### config.mk
export PLATFORM = ihp-sg13g2
export DESIGN_NAME = daisy_chain_irq_ctrl_flat
export DESIGN_NICKNAME = d
export VERILOG_FILES = /design/src/rtl/daisy_chain_irq_ctrl_if.sv /design/src/rtl/daisy_chain_irq_ctrl.sv /design/src/flat_wrapper.sv
export SDC_FILE = /design/constraint.sdc
export NUM_CORES = 1
export LEC_CHECK = 0
export ABC_AREA = 1
export BUFFER_PORTS_ARGS = -buffer_cell sg13g2_buf_2
export CAP_MARGIN = 20
export CORE_AREA = 17 17 80 83
export DETAILED_ROUTE_END_ITERATION = 10
export DIE_AREA = 0 0 97 100
export PLACE_DENSITY = 0.57
export SLEW_MARGIN = 20
export SYNTH_ARGS = -nofsm -noshare
export SYNTH_HDL_FRONTEND = slang
export SYNTH_SLANG_ARGS = --single-unit
### constraint.sdc
create_clock -name clk -period 0.8 [get_ports clk]
set_input_delay 0.08 -clock clk [delete_from_list [all_inputs] [get_ports clk]]
set_output_delay 0.08 -clock clk [all_outputs]
set_load 0.01 [all_outputs]
### src/rtl/daisy_chain_irq_ctrl_if.sv
// Request/acknowledge bundle between peripherals, the CPU and the daisy-chain controller.
interface daisy_chain_irq_ctrl_if #(
  parameter int N_DEV = 4,
  parameter int VEC_W = 8
);
  logic [N_DEV-1:0] irq_req_n;
  logic             irq_chain_in_n;
  logic             ack_in_n;
  logic             eoi;
  logic             irq_out_n;
  logic             ack_out_n;
  logic [N_DEV-1:0] ack_k_n;
  logic [VEC_W-1:0] vec;
  logic             vec_valid;
  logic             busy;

  modport master (
    output irq_req_n, irq_chain_in_n, ack_in_n, eoi,
    input  irq_out_n, ack_out_n, ack_k_n, vec, vec_valid, busy
  );

  modport slave (
    input  irq_req_n, irq_chain_in_n, ack_in_n, eoi,
    output irq_out_n, ack_out_n, ack_k_n, vec, vec_valid, busy
  );
endinterface

### src/rtl/daisy_chain_irq_ctrl.sv
// Clocked daisy-chain interrupt priority controller with cascade forwarding.
// Optional rotating priority: define DAISY_ROTATE_PRIO_EN.
module daisy_chain_irq_ctrl #(
  parameter int               N_DEV    = 4,
  parameter int               VEC_W    = 8,
  parameter logic [VEC_W-1:0] BASE_VEC = VEC_W'(8'h20)
) (
  input logic              clk,
  input logic              rst,
  daisy_chain_irq_ctrl_if.slave bus
);

  localparam int W = (N_DEV > 1) ? $clog2(N_DEV) : 1;

  // state   | meaning
  // IDLE    | waiting for an acknowledge
  // GRANT   | local winner driven on ack_k_n / vec
  // PASS    | acknowledge forwarded downstream
  // SERVICE | local device in service until eoi
  typedef enum logic [1:0] {IDLE, GRANT, PASS, SERVICE} state_t;

  state_t           state, state_nx;
  logic [N_DEV-1:0] pending, req_q, fall, clr;
  logic [W-1:0]     win_q, win_sel;
  logic             grant_go;
  logic             irq_q;
  logic [N_DEV-1:0] ack_k_n;
  logic             ack_out_n;
  logic [VEC_W-1:0] vec;
  logic             vec_valid;
  logic             busy;

  assign fall = req_q & ~bus.irq_req_n;
  assign clr  = grant_go ? (N_DEV'(1) << win_sel) : '0;

`ifdef DAISY_ROTATE_PRIO_EN
  logic [W-1:0] last_srv;

  always_ff @(posedge clk or posedge rst) begin
    if (rst) last_srv <= '0;
    else if (grant_go) last_srv <= win_sel;
  end

  // Scan downward so the first pending index after last_srv ends up selected.
  always_comb begin
    win_sel = '0;
    for (int i = N_DEV - 1; i >= 0; i--) begin
      if (pending[(int'(last_srv) + 1 + i) % N_DEV])
        win_sel = W'((int'(last_srv) + 1 + i) % N_DEV);
    end
  end
`else
  always_comb begin
    win_sel = '0;
    for (int i = N_DEV - 1; i >= 0; i--) begin
      if (pending[i]) win_sel = W'(i);
    end
  end
`endif

  always_comb begin
    state_nx  = state;
    grant_go  = 1'b0;
    ack_k_n   = '1;
    ack_out_n = 1'b1;
    vec       = '0;
    vec_valid = 1'b0;
    busy      = 1'b0;
    case (state)
      IDLE: begin
        if (!bus.ack_in_n) begin
          if (|pending) begin
            grant_go = 1'b1;
            state_nx = GRANT;
          end else begin
            state_nx = PASS;
          end
        end
      end
      GRANT: begin
        ack_k_n   = ~(N_DEV'(1) << win_q);
        vec       = BASE_VEC + VEC_W'(win_q);
        vec_valid = 1'b1;
        if (bus.ack_in_n) state_nx = SERVICE;
      end
      PASS: begin
        ack_out_n = bus.ack_in_n;
        if (bus.ack_in_n) state_nx = IDLE;
      end
      SERVICE: begin
        busy      = 1'b1;
        ack_out_n = bus.ack_in_n;
        if (bus.eoi) state_nx = IDLE;
      end
      default: state_nx = IDLE;
    endcase
  end

  // req_q resets low so a request held through reset is not seen as a new edge.
  always_ff @(posedge clk or posedge rst) begin
    if (rst) begin
      state   <= IDLE;
      pending <= '0;
      req_q   <= '0;
      win_q   <= '0;
      irq_q   <= 1'b1;
    end else begin
      state   <= state_nx;
      req_q   <= bus.irq_req_n;
      pending <= (pending & ~clr) | fall;
      irq_q   <= ~(((|pending) && (state == IDLE)) || !bus.irq_chain_in_n);
      if (grant_go) win_q <= win_sel;
    end
  end

  assign bus.irq_out_n = irq_q;
  assign bus.ack_out_n = ack_out_n;
  assign bus.ack_k_n   = ack_k_n;
  assign bus.vec       = vec;
  assign bus.vec_valid = vec_valid;
  assign bus.busy      = busy;

endmodule

### src/flat_wrapper.sv
// flat-port wrapper written by rule: the top's interface ports become plain ports
module daisy_chain_irq_ctrl_flat 
#(
  parameter int               N_DEV    = 4,
  parameter int               VEC_W    = 8,
  parameter logic [VEC_W-1:0] BASE_VEC = VEC_W'(8'h20)
)
  (clk, rst, bus_irq_req_n, bus_irq_chain_in_n, bus_ack_in_n, bus_eoi, bus_irq_out_n, bus_ack_out_n, bus_ack_k_n, bus_vec, bus_vec_valid, bus_busy);
  daisy_chain_irq_ctrl_if #(.N_DEV(N_DEV), .VEC_W(VEC_W)) bus_i ();
  input logic clk;
  input logic rst;
  input wire logic [$bits(bus_i.irq_req_n)-1:0] bus_irq_req_n;
  input wire logic [$bits(bus_i.irq_chain_in_n)-1:0] bus_irq_chain_in_n;
  input wire logic [$bits(bus_i.ack_in_n)-1:0] bus_ack_in_n;
  input wire logic [$bits(bus_i.eoi)-1:0] bus_eoi;
  output wire logic [$bits(bus_i.irq_out_n)-1:0] bus_irq_out_n;
  output wire logic [$bits(bus_i.ack_out_n)-1:0] bus_ack_out_n;
  output wire logic [$bits(bus_i.ack_k_n)-1:0] bus_ack_k_n;
  output wire logic [$bits(bus_i.vec)-1:0] bus_vec;
  output wire logic [$bits(bus_i.vec_valid)-1:0] bus_vec_valid;
  output wire logic [$bits(bus_i.busy)-1:0] bus_busy;
  assign bus_i.irq_req_n = bus_irq_req_n;
  assign bus_i.irq_chain_in_n = bus_irq_chain_in_n;
  assign bus_i.ack_in_n = bus_ack_in_n;
  assign bus_i.eoi = bus_eoi;
  assign bus_irq_out_n = bus_i.irq_out_n;
  assign bus_ack_out_n = bus_i.ack_out_n;
  assign bus_ack_k_n = bus_i.ack_k_n;
  assign bus_vec = bus_i.vec;
  assign bus_vec_valid = bus_i.vec_valid;
  assign bus_busy = bus_i.busy;
  daisy_chain_irq_ctrl #(.N_DEV(N_DEV), .VEC_W(VEC_W), .BASE_VEC(BASE_VEC)) u_core (.clk(clk), .rst(rst), .bus(bus_i));
endmodule
==> results.json, run 1 <==
{
  "cap_violations": 0,
  "cts_tree": "done",
  "htreeDepth": 1,
  "timing.critical_path.cells": "inv_4, nor2_2, inv_2, nor2_2, nand2_1, buf_2",
  "yosysTopAreaCell": "dfrbpq_1",
  "wl_metal2_um": 1200,
  "multi_input_area_um2": 410,
  "tapCellCount": 0,
  "synth_top_area_share_pct": 56.4,
  "post-dp-hpwl_um": 1630,
  "reg2reg_to": "u_core.win_q[0]",
  "ys_seq_elements": 13,
  "grt_max_degree": 8,
  "io_pins": 25,
  "holdWs_ns": 0.0419,
  "seq_power_share_pct": 53.4,
  "antenna_found_initial": 0,
  "die_x_um": 97,
  "p_sw_share_pct": 29.3,
  "utilization_pct": 41.4,
  "yosys-top-cells-count": "20 x nand2_1, 13 x dfrbpq_1, 10 x inv_1, 6 x buf_1, 6 x nand3_1",
  "min-delay-start": "bus_irq_chain_in_n",
  "hold_path_class": "input port to flip-flop",
  "whs_path_depth": 2,
  "place_congestion": 0.478,
  "area.sequential_um2": 642,
  "p_total_mw": 2.17,
  "cts-root-buf": "buf_2",
  "fin_area_mm2": 0.00156,
  "cp.required_ns": 0.72,
  "post-route-period-util_pct": 104,
  "start_util_pct": 29.9,
  "dr.pass1.iters": 4,
  "drive_gt1_share_pct": 35.9,
  "clock-skew-final_ns": 0.000762,
  "io_buffers": 19,
  "critPathCaptureType": "primary output",
  "critPathMaxFanout": 3,
  "nFillCells": 236,
  "initialDrtViolationCount": 38,
  "final-setup-viol-count": 8,
  "postSynthAreaPerCell_um2": 14.8,
  "finalSetupTns_ns": -0.128,
  "yosys_warnings": 1,
  "die-area_mm2": 0.00970,
  "grt_pass1_wl_um": 3500,
  "power_frac_comb_pct": 37.1,
  "start_kind": "flip-flop",
  "post_dp_cell_area_mm2": 0.00132,
  "seq_area_frac_synth_pct": 56.4,
  "cts.clk_slew.worst_paths_ns": 0.07,
  "area_growth_pct": 38.6,
  "cts.path.max_buffers": 2,
  "violations": "negative setup slack",
  "period_minus_slack_ns": 0.834,
  "r2r_slack_ns": -0.01,
  "synthMuxAreaShare_pct": 0,
  "pwr_density_cell_mw_per_mm2": 1390,
  "worst_slack_ns": -0.0345,
  "grt_setup_unrepaired": "yes",
  "synth-main-ff-cell": "dfrbpq_1",
  "avgRoutedWirePerCell_um": 18.9,
  "cpMostUsedCell": "nor2_2",
  "drv_fanout": 0,
  "antenna_cells": 0,
  "track_usage_pct": 3.37,
  "reg2reg_depth": 5,
  "dp_cells": 97,
  "vdd_drop_max_uv": 5060,
  "antenna_left": 0,
  "dr_wl_metal4_um": 60,
  "cp.buffers_inverters": 3,
  "synthXorXnorAreaFrac_pct": 0,
  "synth_compound_area_share_pct": 5.63,
  "pwr-share-clk_pct": 9.5,
  "synthesis.area_mm2": 0.00113,
  "clk_latency_ns": 0.17,
  "grt.overflow.total": 0,
  "hold_end": "u_core.bus.irq_out_n",
  "cts_buffers": 3,
  "drt_wl_total_um": 2210,
  "cts_sinks": 13,
  "vias": 587,
  "chipHeight_um": 100,
  "synth_cells": 76,
  "synth_cell_types": 14,
  "wl_metal3_um": 952,
  "avgViaCountPerCell": 5.02,
  "fmax_mhz": 1200,
  "path_delay_family": "flip-flops",
  "reg2reg_from": "u_core.state[0]",
  "max_stage_delay_ns": 0.22,
  "maxSlewViolCount": 0,
  "p_int_mw": 1.53,
  "p_leak_nw": 147,
  "drc_errors": 0,
  "core.rowCount": 16,
  "p_sw_mw": 0.634,
  "yosysMostFrequentCell": "nand2_1",
  "cpMaxStageDelayCell": "dfrbpq_2",
  "slew_headroom_pct": 93.8,
  "report.final.hold_viol_count": 0,
  "worstMarginPinSlew_ns": 0.156,
  "fin_nets": 127,
  "finalNonFillerCells": 117,
  "grt_pass1_vias": 563,
  "pre_cts_ws_ns": -0.0268,
  "synth_area_leaders": "dfrbpq_1 56%, nand2_1 13%, inv_1 4.8%",
  "worst-setup-path-type": "flip-flop to primary output",
  "synthSimpleGateAreaFrac_pct": 27.7,
  "cp.arrival_ns": 0.75,
  "synth_comb_area_leader": "simple AND/OR/NAND/NOR gates",
  "core_mm2": 0.00377,
  "status": "complete, but fails checks"
}
==> what timing repair did <==
| action | in CTS | in global routing |
|---|---|---|
| gates resized for setup | 8 | 7 |
| setup buffers | 5 | 7 |
| hold buffers | 4 | 0 |
| hold endpoints to repair | 4 | 0 |
| setup endpoints to repair | 14 | 15 |
| pin swaps | 2 | 5 |
==> kinds of logic after synthesis <==
| kind of cell | count (synthesis) |
|---|---|
| AND/OR/NAND/NOR | 38 |
| AO/OA/AOI/OAI | 7 |
| flip-flops | 13 |
| buffers and inverters | 17 |
| other | 1 |
==> how the worst max path moves through the flow <==
stage,from,depth (start not counted),endpoint,slack (ns)
floorplan,u_core.state[0],5,bus_ack_k_n[1],0.07
global placement,u_core.state[1],5,u_core.state[0],0.004
detailed placement,u_core.state[1],5,u_core.state[0],-0.03
CTS,u_core.state[0],5,bus_ack_k_n[0],-0.03
global route,u_core.state[0],6,bus_ack_k_n[1],-0.1
finish,u_core.state[0],6,bus_ack_k_n[1],-0.03
==> layout make-up <==
| type | count | area share, % |
|---|---|---|
| Clock inverter | 1 | 0.348 |
| Sequential cell | 13 | 41.1 |
| Inverter | 11 | 4.41 |
| Clock buffer | 3 | 1.74 |
| Multi-Input combinational cell | 45 | 26.2 |
| Timing Repair Buffer | 39 | 23.9 |
| Tie cell | 5 | 2.32 |
==> state kept, by name (all words and copies together), names as in the netlist <==
register / count
u_core.req_q: 4
u_core.pending: 4
u_core.state: 2
u_core.bus.irq_out_n: 1
u_core.win_q: 2
==> per-layer routing <==
layer   vias up  track usage, %  share of wire (%)
Metal3       18            5.36                 43
Metal5        -               0                  0
Metal1      319               -                  -
Metal4        0               0                2.7
Metal2      250            8.58                 54
==> worst register-to-register path: stages (launching register included) <==
cell and delay [ns]:
dfrbpq_2 0.21, buf_1 0.08, nor3_2 0.11, buf_8 0.10
nand3_1 0.10, o21ai_1 0.09
==> layout by cell type (no fill, tap or decap) <==
cell / netlist / layout
a21oi_1: 3 / 2
a21oi_2: 0 / 1
buf_1: 6 / 13
buf_2: 0 / 24
buf_8: 0 / 1
dfrbpq_1: 13 / 10
dfrbpq_2: 0 / 3
dlygate4sd3_1: 0 / 4
inv_1: 10 / 9
inv_2: 0 / 2
inv_4: 1 / 1
nand2_1: 20 / 15
nand2_2: 0 / 5
nand2b_1: 5 / 5
nand3_1: 6 / 6
nand4_1: 1 / 1
nor2_1: 4 / 1
nor2_2: 1 / 4
nor3_2: 1 / 1
o21ai_1: 4 / 4
tielo: 1 / 5
==> power groups by stage <==
stage               clock network (mW)  logic (mW)  registers (mW)
floorplan                            0       0.374            1.16
global placement                     0       0.586            1.17
detailed placement                   0       0.592            1.17
CTS                              0.214       0.694            1.16
global route                     0.236       0.923            1.17
finish                           0.205       0.805            1.16
(Power assumes the default switching activity.)
==> run 2, diff against run 1 <==
--- a/config.mk
+++ b/config.mk
@@ -7,11 +7,12 @@
 export LEC_CHECK = 0
 export ABC_AREA = 1
 export BUFFER_PORTS_ARGS = -buffer_cell sg13g2_buf_2
-export CAP_MARGIN = 20
+export CAP_MARGIN = 30
 export CORE_AREA = 17 17 80 83
 export DETAILED_ROUTE_END_ITERATION = 10
 export DIE_AREA = 0 0 97 100
 export PLACE_DENSITY = 0.57
+export SKIP_CTS_REPAIR_TIMING = 1
 export SLEW_MARGIN = 20
 export SYNTH_ARGS = -nofsm -noshare
 export SYNTH_HDL_FRONTEND = slang
==> results.json, run 2 (same netlist as run 1, synthesis figures left out) <==
{
  "status": "complete, but fails checks",
  "violations": "negative setup slack",
  "reg2reg_depth": 5,
  "core_mm2": 0.00377,
  "drc_errors": 0,
  "start_kind": "flip-flop",
  "avgRoutedWirePerCell_um": 19.6,
  "slew_headroom_pct": 93.8,
  "pwr_density_cell_mw_per_mm2": 1400,
  "reg_top3": "u_core.pending x4, u_core.req_q x4",
  "p_leak_nw": 147,
  "pre_cts_ws_ns": -0.0268,
  "io_pins": 25,
  "cts_sinks": 13,
  "start_util_pct": 29.9,
  "reg2reg_to": "u_core.win_q[0]",
  "tapCellCount": 0,
  "r2r_slack_ns": -0.04,
  "cts_buffers": 3,
  "grt_max_degree": 8,
  "antenna_found_initial": 0,
  "final_common_cell": "buf_2",
  "reg2reg_from": "u_core.state[0]",
  "post-dp-hpwl_um": 1630,
  "drive_gt1_share_pct": 34.5,
  "fin_nets": 126,
  "worst-setup-path-type": "flip-flop to primary output",
  "cp.arrival_ns": 0.78,
  "whs_path_depth": 2,
  "post_dp_cell_area_mm2": 0.00132,
  "grt_pass1_vias": 541,
  "final_cell_mix": "24 x buf_2, 17 x nand2_1, 13 x buf_1, 9 x inv_1, 9 x dfrbpq_1",
  "wl_metal2_um": 1310,
  "cap_violations": 0,
  "finalSetupTns_ns": -0.379,
  "core.rowCount": 16,
  "area_growth_pct": 36.0,
  "cts.path.max_buffers": 2,
  "avgViaCountPerCell": 4.96,
  "chipHeight_um": 100,
  "clock-skew-final_ns": 0.00427,
  "place_congestion": 0.478,
  "antenna_cells": 0,
  "die-area_mm2": 0.00970,
  "hold_path_class": "input port to flip-flop",
  "dr.pass1.iters": 4,
  "antenna_left": 0,
  "report.final.hold_viol_count": 0,
  "utilization_pct": 40.7,
  "io_buffers": 19,
  "period_minus_slack_ns": 0.857,
  "die_x_um": 97,
  "worst_slack_ns": -0.0570,
  "grt_pass1_wl_um": 3290,
  "critPathMaxFanout": 4,
  "track_usage_pct": 3.15,
  "holdWs_ns": 0.0355,
  "cts_tree": "done",
  "post-route-period-util_pct": 107,
  "cp.required_ns": 0.72,
  "clk_latency_ns": 0.17,
  "vdd_drop_max_uv": 24500,
  "cts-root-buf": "buf_2",
  "initialDrtViolationCount": 46,
  "critPathCaptureType": "primary output",
  "maxSlewViolCount": 0,
  "fmax_mhz": 1170,
  "grt.overflow.total": 0,
  "drv_fanout": 0,
  "worstMarginPinSlew_ns": 0.156,
  "dr_wl_metal4_um": 32,
  "final-setup-viol-count": 12,
  "wl_metal3_um": 941,
  "cts.clk_slew.worst_paths_ns": 0.08,
  "min-delay-start": "bus_irq_chain_in_n",
  "htreeDepth": 1,
  "vias": 575,
  "grt_setup_unrepaired": "yes",
  "fin_area_mm2": 0.00153,
  "hold_end": "u_core.bus.irq_out_n",
  "drt_wl_total_um": 2280
}
run 2: cell types whose count changed in the layout (fill, tap and decap cells not counted):
cell	delta
buf_8	-1
dfrbpq_2	+1
nand2_2	-2
dfrbpq_1	-1
nand2_1	+2
run 2: where the power goes:
| part | switching [mW] | total (mW) | internal (mW) |
|---|---|---|---|
| Clock | 0.132 | 0.211 | 0.0792 |
| Sequential | 0.0838 | 1.17 | 1.08 |
| Combinational | 0.422 | 0.775 | 0.353 |
run 2: worst max-delay path, stage by stage, from the launching register on:
cell and delay (ns):
dfrbpq_2 0.23, inv_4 0.04, nor2_2 0.06, inv_2 0.05
nor2_2 0.08, nand2_1 0.06, buf_2 0.09
run 2: worst max path at each step:
stage	slack, ns	end	depth (start not counted)	start
5_1_grt	-0.12	u_core.pending[1]	6	u_core.state[0]
2_1_floorplan	0.07	bus_ack_k_n[1]	5	u_core.state[0]
3_5_place_dp	-0.03	u_core.state[0]	5	u_core.state[1]
6_report	-0.06	bus_ack_k_n[1]	6	u_core.state[0]
3_3_place_gp	0.004	u_core.state[0]	5	u_core.state[1]
4_1_cts	-0.13	bus_ack_k_n[3]	6	u_core.state[0]
run 2: layer usage:
metal / part of all wire [%] / track usage, %
Metal2: 57 / 7.51
Metal3: 41 / 5.39
Metal4: 1.4 / 0
Metal5: 0 / 0
run 2: through the flow:
step,cells,power (mW)
final,116,2.15
after global routing,116,2.30
after CTS,101,1.97
after detailed placement,97,1.77
after global placement,97,1.76
after floorplan,80,1.53
run 2: layout make-up:
type	instances	area, um^2
multi-input cells	45	403
clock buffers	3	27.2
inverters	11	68.9
clock inverters	1	5.44
flip-flops and latches	13	644
fillers	244	2240
tie cells	5	36.3
repair buffers	38	350
==> run 3, diff against run 2 <==
--- a/config.mk
+++ b/config.mk
@@ -13,6 +13,7 @@
 export DIE_AREA = 0 0 97 100
 export PLACE_DENSITY = 0.57
 export SKIP_CTS_REPAIR_TIMING = 1
+export SKIP_LAST_GASP = 1
 export SLEW_MARGIN = 20
 export SYNTH_ARGS = -nofsm -noshare
 export SYNTH_HDL_FRONTEND = slang
==> results.json, run 3 (same netlist as run 1, synthesis figures left out) <==
{
  "maxSlewViolCount": 0,
  "start_kind": "flip-flop",
  "cp.buffers_inverters": 3,
  "p_total_mw": 2.14,
  "initialDrtViolationCount": 36,
  "critPathCaptureType": "primary output",
  "fin_nets": 126,
  "cts_tree": "done",
  "fmax_mhz": 1150,
  "drv_fanout": 0,
  "slew_headroom_pct": 93.8,
  "p_leak_nw": 147,
  "drt_wl_total_um": 2270,
  "vdd_drop_max_uv": 25000,
  "antenna_found_initial": 0,
  "finalSetupTns_ns": -0.515,
  "vias": 571,
  "drc_errors": 0,
  "cts.path.max_buffers": 2,
  "antenna_cells": 0,
  "grt_setup_unrepaired": "yes",
  "final-setup-viol-count": 12,
  "post-dp-hpwl_um": 1630,
  "grt.overflow.total": 0,
  "die_x_um": 97,
  "grt_max_degree": 8,
  "max_stage_delay_ns": 0.23,
  "cpMostUsedCell": "nor2_2",
  "cts_sinks": 13,
  "tapCellCount": 0,
  "cts_buffers": 3,
  "nFillCells": 245,
  "clock-skew-final_ns": 0.00413,
  "cts-root-buf": "buf_2",
  "worst-setup-path-type": "flip-flop to primary output",
  "cts.clk_slew.worst_paths_ns": 0.08,
  "drive_gt1_share_pct": 32.8,
  "hold_path_class": "input port to flip-flop",
  "period_minus_slack_ns": 0.868,
  "pre_cts_ws_ns": -0.0268,
  "dp_cells": 97,
  "die-area_mm2": 0.00970,
  "worst_slack_ns": -0.0677,
  "grt_pass1_vias": 541,
  "avgRoutedWirePerCell_um": 19.5,
  "cpMaxStageDelayCell": "dfrbpq_2",
  "final_cell_mix": "24 x buf_2, 19 x nand2_1, 13 x buf_1, 9 x inv_1, 9 x dfrbpq_1",
  "worstMarginPinSlew_ns": 0.156,
  "pwr_density_cell_mw_per_mm2": 1400,
  "core_mm2": 0.00377,
  "critPathMaxFanout": 4,
  "htreeDepth": 1,
  "avgViaCountPerCell": 4.92,
  "cap_violations": 0,
  "track_usage_pct": 3.15,
  "post-route-period-util_pct": 108,
  "finalNonFillerCells": 116,
  "reg_top3": "u_core.pending x4, u_core.req_q x4",
  "timing.critical_path.cells": "inv_4, nor2_2, inv_2, nor2_2, nand2_1, buf_2",
  "antenna_left": 0,
  "io_pins": 25,
  "path_delay_family": "flip-flops",
  "cp.required_ns": 0.72,
  "grt_pass1_wl_um": 3290,
  "place_congestion": 0.478,
  "chipHeight_um": 100,
  "status": "complete, but fails checks",
  "io_buffers": 19,
  "report.final.hold_viol_count": 0,
  "area_growth_pct": 35.4,
  "holdWs_ns": 0.0354,
  "clk_latency_ns": 0.17,
  "start_util_pct": 29.9,
  "cp.arrival_ns": 0.79,
  "dr.pass1.iters": 4,
  "violations": "negative setup slack",
  "core.rowCount": 16,
  "final_common_cell": "buf_2"
}
==> run 3: changes by cell type in the layout (fill, tap and decap cells not counted) <==
cell,before,now
nand2_1,17,19
nand2_2,3,1
==> run 3: where the power goes <==
group          switching, mW  internal [mW]
Clock                  0.132         0.0792
Sequential            0.0822           1.08
Combinational          0.413          0.346
==> run 3: through the flow <==
step	instance area, um^2	utilization [%]
after CTS	1350	35.8
after global placement	1320	35.0
after floorplan	1160	-
after detailed placement	1320	35.0
final	1530	40.5
after global routing	1530	40.5
==> run 3: worst reg2reg max path, stage delays in order (launching register included) <==
cell      delay (ns)
dfrbpq_2        0.22
buf_1           0.08
nor3_2          0.10
buf_2           0.12
nand3_1         0.10
o21ai_1         0.09
==> run 3: layout make-up <==
type,instances,area [um^2],area share (%)
Sequential cell,13,644,42.2
Multi-Input combinational cell,45,396,25.9
Timing Repair Buffer,38,350,22.9
Inverter,11,68.9,4.51
Tie cell,5,36.3,2.38
Clock buffer,3,27.2,1.78
Clock inverter,1,5.44,0.356
==> run 3: metal layers <==
metal   wire length, um  up-vias  GRT usage (%)
Metal1                -      317              -
Metal2             1250      242           7.51
Metal3              954       12           5.39
Metal4               62        0              0
Metal5                0        -              0
==> run 3: path summary, 6_finish.rpt <==
check                                    from                    to  cells after the start  slack, ns
max                           u_core.state[0]        bus_ack_k_n[1]                      6      -0.07
min                        bus_irq_chain_in_n  u_core.bus.irq_out_n                      2       0.04
max reg2reg                   u_core.state[0]       u_core.win_q[0]                      5      -0.04
min reg2reg                   u_core.req_q[0]     u_core.pending[0]                      2       0.29
max in group asynchronous                 rst     u_core.pending[2]                      3       0.38
min in group asynchronous                 rst     u_core.pending[1]                      2       0.23
